$ cat src/rtl/adc_frame_rx.sv
// adc_frame_rx: 8N1 UART deserialiser and 6-byte frame assembler with valid/ready result holding register
module adc_frame_rx #(
  parameter int OVERSAMPLE  = 8,
  parameter int FRAME_BYTES = 6,
  parameter int GAP_TIMEOUT = 160
) (
  input  logic        clk,
  input  logic        rst,
  input  logic        tick_en,
  input  logic        rx_pin,
  output logic        frame_valid,
  input  logic        frame_ready,
  output logic [14:0] runup_cnt,
  output logic        rundown_sign,
  output logic [14:0] runup_set,
  output logic [15:0] rundown_cnt,
  output logic [47:0] frame_raw,
  output logic        err_reserved,
  output logic        err_framing,
  output logic        err_timeout,
  output logic        err_overrun
);
  localparam int TW = $clog2(OVERSAMPLE);
  localparam int FW = FRAME_BYTES * 8;
  localparam int GW = $clog2(GAP_TIMEOUT + 1);
  localparam logic [2:0] S_IDLE  = 3'd0;
  localparam logic [2:0] S_START = 3'd1;
  localparam logic [2:0] S_DATA  = 3'd2;
  localparam logic [2:0] S_STOP  = 3'd3;
  localparam logic [2:0] S_BREAK = 3'd4;

  logic          rx_meta_q, rx_sync_q;
  logic [2:0]    state_q, state_d;
  logic [TW-1:0] tick_cnt_q, tick_cnt_d;
  logic [2:0]    bit_cnt_q, bit_cnt_d;
  logic [7:0]    shift_q, shift_d;
  logic [2:0]    byte_idx_q, byte_idx_d;
  logic [GW-1:0] gap_q, gap_d;
  logic [FW-9:0] frame_sh_q, frame_sh_d;
  logic [FW-1:0] hold_q, hold_d, new_frame;
  logic          valid_q, valid_d;
  logic          framing_q, timeout_q, overrun_q;
  logic          half_hit, full_hit, byte_done, framing, timeout, frame_done, load;

  assign half_hit = tick_en && tick_cnt_q == TW'(OVERSAMPLE / 2 - 1);
  assign full_hit = tick_en && tick_cnt_q == TW'(OVERSAMPLE - 1);

  always_comb begin
    state_d    = state_q;
    tick_cnt_d = tick_en ? tick_cnt_q + 1'b1 : tick_cnt_q;
    bit_cnt_d  = bit_cnt_q;
    shift_d    = shift_q;
    byte_done  = 1'b0;
    framing    = 1'b0;
    case (state_q)
      S_IDLE: if (tick_en && !rx_sync_q) begin
        state_d    = S_START;
        tick_cnt_d = '0;
      end
      S_START: if (half_hit) begin
        state_d    = rx_sync_q ? S_IDLE : S_DATA;
        tick_cnt_d = '0;
        bit_cnt_d  = '0;
      end
      S_DATA: if (full_hit) begin
        shift_d   = {rx_sync_q, shift_q[7:1]};
        bit_cnt_d = bit_cnt_q + 3'd1;
        state_d   = bit_cnt_q == 3'd7 ? S_STOP : S_DATA;
      end
      S_STOP: if (full_hit) begin
        byte_done = rx_sync_q;
        framing   = !rx_sync_q;
        state_d   = rx_sync_q ? S_IDLE : S_BREAK;
      end
      S_BREAK: if (tick_en && rx_sync_q) state_d = S_IDLE;
      default: state_d = S_IDLE;
    endcase
  end

  // A byte landing on the timeout clock keeps the partial frame alive
  assign timeout    = tick_en && byte_idx_q != 3'd0 && gap_q == GW'(GAP_TIMEOUT - 1) && !byte_done;
  assign frame_done = byte_done && byte_idx_q == 3'(FRAME_BYTES - 1);
  assign new_frame  = {frame_sh_q, shift_q};
  assign load       = frame_done && (!valid_q || frame_ready);

  always_comb begin
    byte_idx_d = (framing || timeout || frame_done) ? 3'd0 : byte_done ? byte_idx_q + 3'd1 : byte_idx_q;
    gap_d      = (byte_done || framing || timeout || byte_idx_q == 3'd0) ? '0 :
                 (tick_en && gap_q != GW'(GAP_TIMEOUT)) ? gap_q + 1'b1 : gap_q;
    frame_sh_d = byte_done ? {frame_sh_q[FW-17:0], shift_q} : frame_sh_q;
    hold_d     = load ? new_frame : hold_q;
    valid_d    = load || (valid_q && !frame_ready);
  end

  always_ff @(posedge clk or posedge rst) begin
    if (rst) begin
      rx_meta_q  <= 1'b1;
      rx_sync_q  <= 1'b1;
      state_q    <= S_IDLE;
      tick_cnt_q <= '0;
      bit_cnt_q  <= '0;
      shift_q    <= '0;
      byte_idx_q <= '0;
      gap_q      <= '0;
      frame_sh_q <= '0;
      hold_q     <= '0;
      valid_q    <= 1'b0;
      framing_q  <= 1'b0;
      timeout_q  <= 1'b0;
      overrun_q  <= 1'b0;
    end else begin
      rx_meta_q  <= rx_pin;
      rx_sync_q  <= rx_meta_q;
      state_q    <= state_d;
      tick_cnt_q <= tick_cnt_d;
      bit_cnt_q  <= bit_cnt_d;
      shift_q    <= shift_d;
      byte_idx_q <= byte_idx_d;
      gap_q      <= gap_d;
      frame_sh_q <= frame_sh_d;
      hold_q     <= hold_d;
      valid_q    <= valid_d;
      framing_q  <= framing;
      timeout_q  <= timeout;
      overrun_q  <= frame_done && valid_q && !frame_ready;
    end
  end

  assign frame_valid  = valid_q;
  assign frame_raw    = hold_q;
  assign runup_cnt    = hold_q[46:32];
  assign rundown_sign = hold_q[31];
  assign runup_set    = hold_q[30:16];
  assign rundown_cnt  = hold_q[15:0];
  assign err_reserved = hold_q[47];
  assign err_framing  = framing_q;
  assign err_timeout  = timeout_q;
  assign err_overrun  = overrun_q;
endmodule

$ cat config.mk
export PLATFORM = asap7
export DESIGN_NAME = adc_frame_rx
export DESIGN_NICKNAME = d
export VERILOG_FILES = /design/src/rtl/adc_frame_rx.sv
export SDC_FILE = /design/constraint.sdc
export NUM_CORES = 1
export LEC_CHECK = 0
export BUFFER_PORTS_ARGS = -buffer_cell BUFx2_ASAP7_75t_R
export CAP_MARGIN = 20
export CORE_MARGIN = 2
export CORE_UTILIZATION = 31
export CORNER = TC
export CTS_BUF_LIST = BUFx4_ASAP7_75t_R BUFx8_ASAP7_75t_R
export DETAILED_ROUTE_END_ITERATION = 8
export GPL_ROUTABILITY_DRIVEN = 1
export MAX_ROUTING_LAYER = M5
export PLACE_DENSITY_LB_ADDON = 0.2
export SYNTH_ARGS = -nofsm -noshare
export SYNTH_HDL_FRONTEND = slang
export SYNTH_SLANG_ARGS = --single-unit
$ cat constraint.sdc
# times in ps, capacitances in fF
create_clock -name clk -period 635 [get_ports clk]
set_input_delay 63.5 -clock clk [delete_from_list [all_inputs] [get_ports clk]]
set_output_delay 63.5 -clock clk [all_outputs]
set_load 3 [all_outputs]
==> key figures, run 1 <==
Die
  – Chip Height: 20.4 um
  – Top-level port count: 105
  – Cell row count: 60
  – Core Area: 265 um^2
  – Die Wd: 20.4 um
  – Initial Utilization: 31.5%
  – Full die area: 417 um^2

Routing
  – Wire length on M2: 645 um
  – M3 routed WL: 795 um
  – DR WL/cell: 1.93 um
  – DRC viols: 0
  – WL M4: 139 um
  – Drt initial violations: 127
  – Vias/cell: 6.08
  – Routed Antenna Nets: 0
  – Drt first pass iters: 3
  – WL final: 1660 um
  – Via count: 5222

Clocking
  – Clock Latency Late Sink: 78 ps
  – CTS tree: built
  – CTS Buf Count: 17
  – CTS max path bufs: 2
  – Clock Pin Slew Worst Setup and Hold Paths: 16 ps
  – # resized after CTS: 0
  – Root Buffer: BUFx4
  – H-tree levels: 4
  – Total clock sinks: 122

STA
  – Fin crit period: 479 ps
  – Worst slew pin tran: 282 ps
  – Worst slew margin: 11.8%
  – Setup Viol. Count Final: 0
  – RSZ-0062 raised after global routing: false
  – Final Hold Violating Endpoints: 0
  – Tcrit/Tclk final: 75.4%
  – Fin Clk Skew: 4.93 ps
  – Pins Over Slew Limit: 0
  – Highest Clock Rate: 2090 MHz
  – Setup TNS: 0 ps

Cells and area
  – FF+latch area: 46.2 um^2
  – Design area: 99.1 um^2
  – Area delta synth->final: 18.6%
  – Most frequent cells in the layout: DFFASRHQNx1, TIEHIx1, BUFx2
  – Ratio of cells with drive above 1 in the final layout: 29.2%
  – Area occupied by multi-input gates: 27.8 um^2
  – Ant. Diodes: 0
  – NumNets Final: 732
  – Fillers: 1303

Run
  – Max-cap viol count: 0

Min path
  – HP Class: input pin to register
  – WHS Path Cells: 2
  – Hold Startpoint: tick_en
  – Hold endpoint: state_q[2]

Pwr
  – Switching Share: 30.0%
  – Leakage: 78.8 nW
  – Comb pwr share: 14.1%
  – Clock Power Share: 46.9%
  – Cell-internal power: 327 uW
  – Sequential share of power: 39.0%
  – Power per cell area: 4710 nW/um^2
  – Switching power: 140 uW
  – Peak supply drop: 1.58 mV
  – PnR Total Power: 467 uW

Synthesis
  – Synth Instances: 554
  – Cell area after synthesis: 83.5 um^2
  – #FFs+latches synth: 122
  – Synth warn: 1
  – Synth unique cells: 30
  – Seq/Total Area, Yosys: 55.4%
  – Syn avg cell area: 0.151 um^2

Setup path
  – Crit path launch type: register
  – R2R Path Start: state_q[1]
  – Critical Path RT: 692 ps
  – CP delay by family, top: simple AND/OR/NAND/NOR gates
  – Path type of the worst setup path: register to register
  – Data arrival time of the critical path: 536 ps
  – FF-to-FF setup slack: 156 ps
  – Critical path buffers and inverters: 2
  – CP Cell Sequence: INVx2 > AND4x2 > AND4x1 > BUFx6f > OA21x2
  – Worst reg-to-reg path cell count: 5
  – FF-to-FF End: frame_raw[37]
  – CP max-delay cell: AND4x2
  – Highest net fanout along the worst path: 96
  – Critical Path End Type: register
  – CP max stage delay: 98 ps

Global route
  – First-pass GRT wire length: 2620 um
  – Global route overflow: 0
  – Total GRT Usage: 6.34%
  – Vias in the first global route: 4880
  – Largest net degree at the start of global routing: 97

Place
  – HPWL Detailed: 1160 um
  – Number of buffers added on ports: 104
  – Placed cell area: 94.2 um^2
  – RD Place Congestion: 0.563

Status
  – Outcome: finished, final reports clean
==> worst reg2reg max path, stage by stage (launching register included) <==
cell and delay, ps:
DFFASRHQNx1 94, INVx2 30, AND4x2 98, AND4x1 57, BUFx6f 43, OA21x2 137
==> cell type report <==
type / count / area share [%]
inverters: 73 / 3.30
multi-input cells: 281 / 28.1
well taps: 120 / 3.53
flip-flops and latches: 122 / 46.7
clock inverters: 5 / 0.397
repair buffers: 110 / 8.27
clock buffers: 26 / 4.37
tie cells: 122 / 5.39
==> flip-flops by register name, indices dropped and copies added (netlist names) <==
register     flops
frame_raw       48
frame_valid      1
shift_q          8
gap_q            8
byte_idx_q       3
state_q          3
rx_sync_q        1
err_framing      1
bit_cnt_q        3
err_timeout      1
tick_cnt_q       3
err_overrun      1
rx_meta_q        1
frame_sh_q      40
==> power groups by stage <==
| stage | Clock, mW | Sequential [mW] | Combinational, mW |
|---|---|---|---|
| floorplan | 0 | 0.183 | 0.0641 |
| global placement | 0 | 0.185 | 0.0633 |
| detailed placement | 0 | 0.186 | 0.0649 |
| CTS | 0.222 | 0.182 | 0.0653 |
| global route | 0.230 | 0.183 | 0.0699 |
| finish | 0.219 | 0.182 | 0.0658 |
==> through the flow <==
step | hold WS [ps] | cells | utilization (%) | worst slack, ps
3_3_place_gp | 46.7 | 826 | 35.5 | 215
4_1_cts | 1.68 | 858 | 37.3 | 205
3_5_place_dp | 47.7 | 826 | 35.5 | 204
6_report | 8.12 | 859 | 37.4 | 156
2_1_floorplan | 46.6 | 675 | - | 105
5_1_grt | 5.23 | 859 | 37.4 | 142
==> per-layer routing <==
layer | share of wire (%) | track usage [%]
M5 | 4.5 | 1.69
M4 | 8.4 | 2.20
M2 | 39 | 10.7
M6 | 0 | -
M3 | 48 | 9.29
M7 | 0 | -
==> synth_stat cells, drive strengths merged <==
cell type  count  area, um^2
DFFASRHQN    122        46.2
BUF           77        6.21
INV           73        3.24
AND3          63        5.53
NAND2         56        4.90
OA21          51        5.21
AOI21         48        5.60
OR3            9       0.787
AO21           8       0.700
OAI21          8       0.933
AND2           7       0.612
AND4           6       0.627
NOR2           4       0.350
OR4            4       0.408
XNOR2          4       0.642
AO32           3       0.350
OA211          3       0.350
OR2            3       0.262
AND5           1       0.117
OAI22          1       0.146
OR5            1       0.131
TIEHI          1      0.0437
XOR2           1       0.160
==> kinds of logic (layout without fill, tap and decap cells) <==
group,Yosys count,count (layout),share of synthesized area [%]
AO/OA/AOI/OAI,122,122,15.9
flip-flops,122,122,55.4
buffers and inverters,150,214,11.3
XOR/XNOR,5,5,0.960
AND/OR/NAND/NOR,154,154,16.4
other,1,122,0.0524
==> worst max-delay path by stage <==
| stage | endpoint | slack, ps | cells past startpoint | from |
|---|---|---|---|---|
| 2_1_floorplan | rx_meta_q | 105 | 1 | rst |
| 3_3_place_gp | frame_raw[26] | 215 | 5 | state_q[1] |
| 3_5_place_dp | frame_raw[21] | 204 | 5 | state_q[1] |
| 4_1_cts | frame_raw[21] | 205 | 5 | state_q[1] |
| 5_1_grt | frame_raw[37] | 142 | 5 | state_q[1] |
| 6_report | frame_raw[37] | 156 | 5 | state_q[1] |
==> timing repair <==
item / CTS / global route
hold buffers: 1 / 1
setup buffers: 0 / 0
hold endpoints to repair: 1 / 1
Note: power is estimated with default switching activity, not from simulation.
==> inputs of run 2 (changes only) <==
- clock period: 635 -> 440 ps (I/O delays scaled with it)
==> run 2 against run 1 <==
- worst setup slack got worse by 120 ps
- worst hold slack lost 1.8 ps
- power rose by 40%
- register-to-register slack worse by 120 ps
- via count grew 0.40%
- flip-flop and latch count unchanged
- core utilization grew 0.13 points
- routed wire length shrank 0.30%
- largest cell class unchanged
==> key figures, run 2 (synthesis results as in run 1) <==
Global route
  – Largest net degree at the start of global routing: 97 (unchanged)
  – Vias in the first global route: 5018 (+2.8%)
  – Global route overflow: 0 (unchanged)
  – First-pass GRT wire length: 2650 um (+1.2%)
  – Total GRT Usage: 6.40% (+0.064 points)

Cells and area
  – Ratio of cells with drive above 1 in the final layout: 29.9% (+0.66 points)
  – Max reg flops: 48 (unchanged)
  – Area delta synth->final: 19.0%
  – Fillers: 1347 (+3.4%)
  – NumNets Final: 739 (+0.96%)
  – Most frequent cells in the layout: DFFASRHQNx1, TIEHIx1, BUFx2
  – Ant. Diodes: 0 (unchanged)
  – Area occupied by multi-input gates: 27.8 um^2 (unchanged)
  – Design area: 99.4 um^2 (+0.34%)
  – FF+latch area: 46.2 um^2 (unchanged)

Clocking
  – Postcts setup bufs: 0 (unchanged)
  – Clock Pin Slew Worst Setup and Hold Paths: 15 ps (about the same)
  – H-tree levels: 4 (unchanged)
  – Root Buffer: BUFx4
  – Total clock sinks: 122 (unchanged)
  – # resized after CTS: 0 (unchanged)
  – CTS max path bufs: 2 (unchanged)
  – # hold bufs at CTS: 6 (+5)
  – CTS tree: built
  – Clock Latency Late Sink: 77 ps (about the same)
  – CTS Buf Count: 17 (unchanged)

Routing
  – Wire length on M2: 662 um (+2.6%)
  – WL final: 1650 um (-0.30%)
  – M3 routed WL: 788 um (-0.88%)
  – DRC viols: 0 (unchanged)
  – Drt first pass iters: 4 (+1)
  – Vias/cell: 6.05 (-0.41%)
  – Via count: 5243 (+0.40%)
  – Drt initial violations: 152 (+20%)
  – WL M4: 132 um (-5.0%)
  – Max Used Layer: M5
  – DR WL/cell: 1.91 um (-1.1%)
  – Routed Antenna Nets: 0 (unchanged)

Die
  – Chip Height: 20.4 um (unchanged)
  – Full die area: 417 um^2 (unchanged)
  – Core Area: 265 um^2 (unchanged)
  – Die Wd: 20.4 um (unchanged)
  – Initial Utilization: 31.5% (unchanged)
  – Top-level port count: 105 (unchanged)
  – Cell row count: 60 (unchanged)

Setup path
  – Crit path launch type: register
  – Highest net fanout along the worst path: 96 (unchanged)
  – FF-to-FF setup slack: 32 ps (-124 ps)
  – Critical Path End Type: register
  – Path type of the worst setup path: register to register
  – Worst reg-to-reg path cell count: 5 (unchanged)
  – Data arrival time of the critical path: 464 ps (-71 ps)
  – FF-to-FF End: frame_raw[0]
  – Critical Path Sink: frame_raw[0]
  – CP Launch Point: state_q[0]
  – Critical Path RT: 496 ps (-195 ps)
  – R2R Path Start: state_q[0]

STA
  – Setup TNS: 0 ps (unchanged)
  – RSZ-0062 raised after global routing: false
  – Fin crit period: 408 ps (-71.2 ps)
  – Final Hold Violating Endpoints: 0 (unchanged)
  – Worst slew pin tran: 253 ps (-29.2 ps)
  – Worst slew margin: 20.9% (+9.1 points)
  – Fin Clk Skew: 4.58 ps (-0.343 ps)
  – Worst hold slack: 6.34 ps (-1.78 ps)
  – Setup Viol. Count Final: 0 (unchanged)
  – Tcrit/Tclk final: 92.7% (+17 points)
  – Final setup margin: 32.2 ps (-124 ps)
  – Highest Clock Rate: 2450 MHz (+17%)
  – Pins Over Slew Limit: 0 (unchanged)

Status
  – Outcome: finished, final reports clean

Place
  – HPWL Detailed: 1180 um (+1.8%)
  – Post-Place Worst Slack: 96.3 ps (-108 ps)
  – RD Place Congestion: 0.591 (+4.8%)
  – Number of buffers added on ports: 104 (unchanged)
  – Placed cell area: 94.5 um^2 (+0.33%)

Min path
  – HP Class: input pin to register

Pwr
  – Power per cell area: 6600 nW/um^2 (+40%)
  – Peak supply drop: 2.33 mV (+48%)
  – Leakage: 79.3 nW (+0.59%)

Run
  – Max-cap viol count: 0 (unchanged)
## run 2: cell types whose count changed in the layout (fill, tap and decap cells not counted)
cell and change:
BUFx2 +5, INVx2 +4, BUFx10 +2, BUFx3 +2, BUFx6f -2, BUFx8 -2
BUFx4 -1, INVx5 -1
## run 2: worst max-delay path, stage by stage, from the launching register on
cell and delay (ps):
DFFASRHQNx1 83, INVx1 36, AND4x2 61, AND4x1 41, BUFx10 36, OA21x2 52
## run 2: worst min-delay path by stage
| stage | start | endpoint | slack [ps] | cells after the start |
|---|---|---|---|---|
| 2_1_floorplan | rx_pin | rx_meta_q | 34 | 0 |
| 3_3_place_gp | rx_meta_q | rx_sync_q | 47 | 1 |
| 3_5_place_dp | rx_meta_q | rx_sync_q | 47 | 1 |
| 4_1_cts | rst | frame_raw[40] | 2 | 3 |
| 5_1_grt | tick_en | state_q[2] | 2 | 3 |
| 6_report | tick_en | state_q[2] | 6 | 3 |
## run 2: final cells by class
cell class / instances / area share, %
Clock buffer: 23 / 3.90
Inverter: 73 / 3.30
Timing Repair Buffer: 117 / 8.90
Clock inverter: 8 / 0.513
Sequential cell: 122 / 46.5
Tie cell: 122 / 5.37
Tap cell: 120 / 3.52
Multi-Input combinational cell: 281 / 28.0
## run 2: through the flow
stage	utilization (%)	cells	total power [mW]
after floorplan	-	675	0.356
after global placement	35.7	828	0.360
after detailed placement	35.7	828	0.363
after CTS	37.5	865	0.661
after global routing	37.5	866	0.679
final	37.5	866	0.656
## run 2: where the power goes
part	total (mW)	internal, mW	switching, mW
logic	0.0964	0.0373	0.0590
registers	0.263	0.245	0.0178
clock network	0.297	0.173	0.124
total	0.656	0.455	0.201
## run 2: per-layer routing
layer | global-route usage (%) | up-vias
M1 | - | 1989
M2 | 11.0 | 2940
M3 | 9.51 | 237
M4 | 2.01 | 77
M5 | 1.62 | 0
M6 | - | 0
M7 | - | -
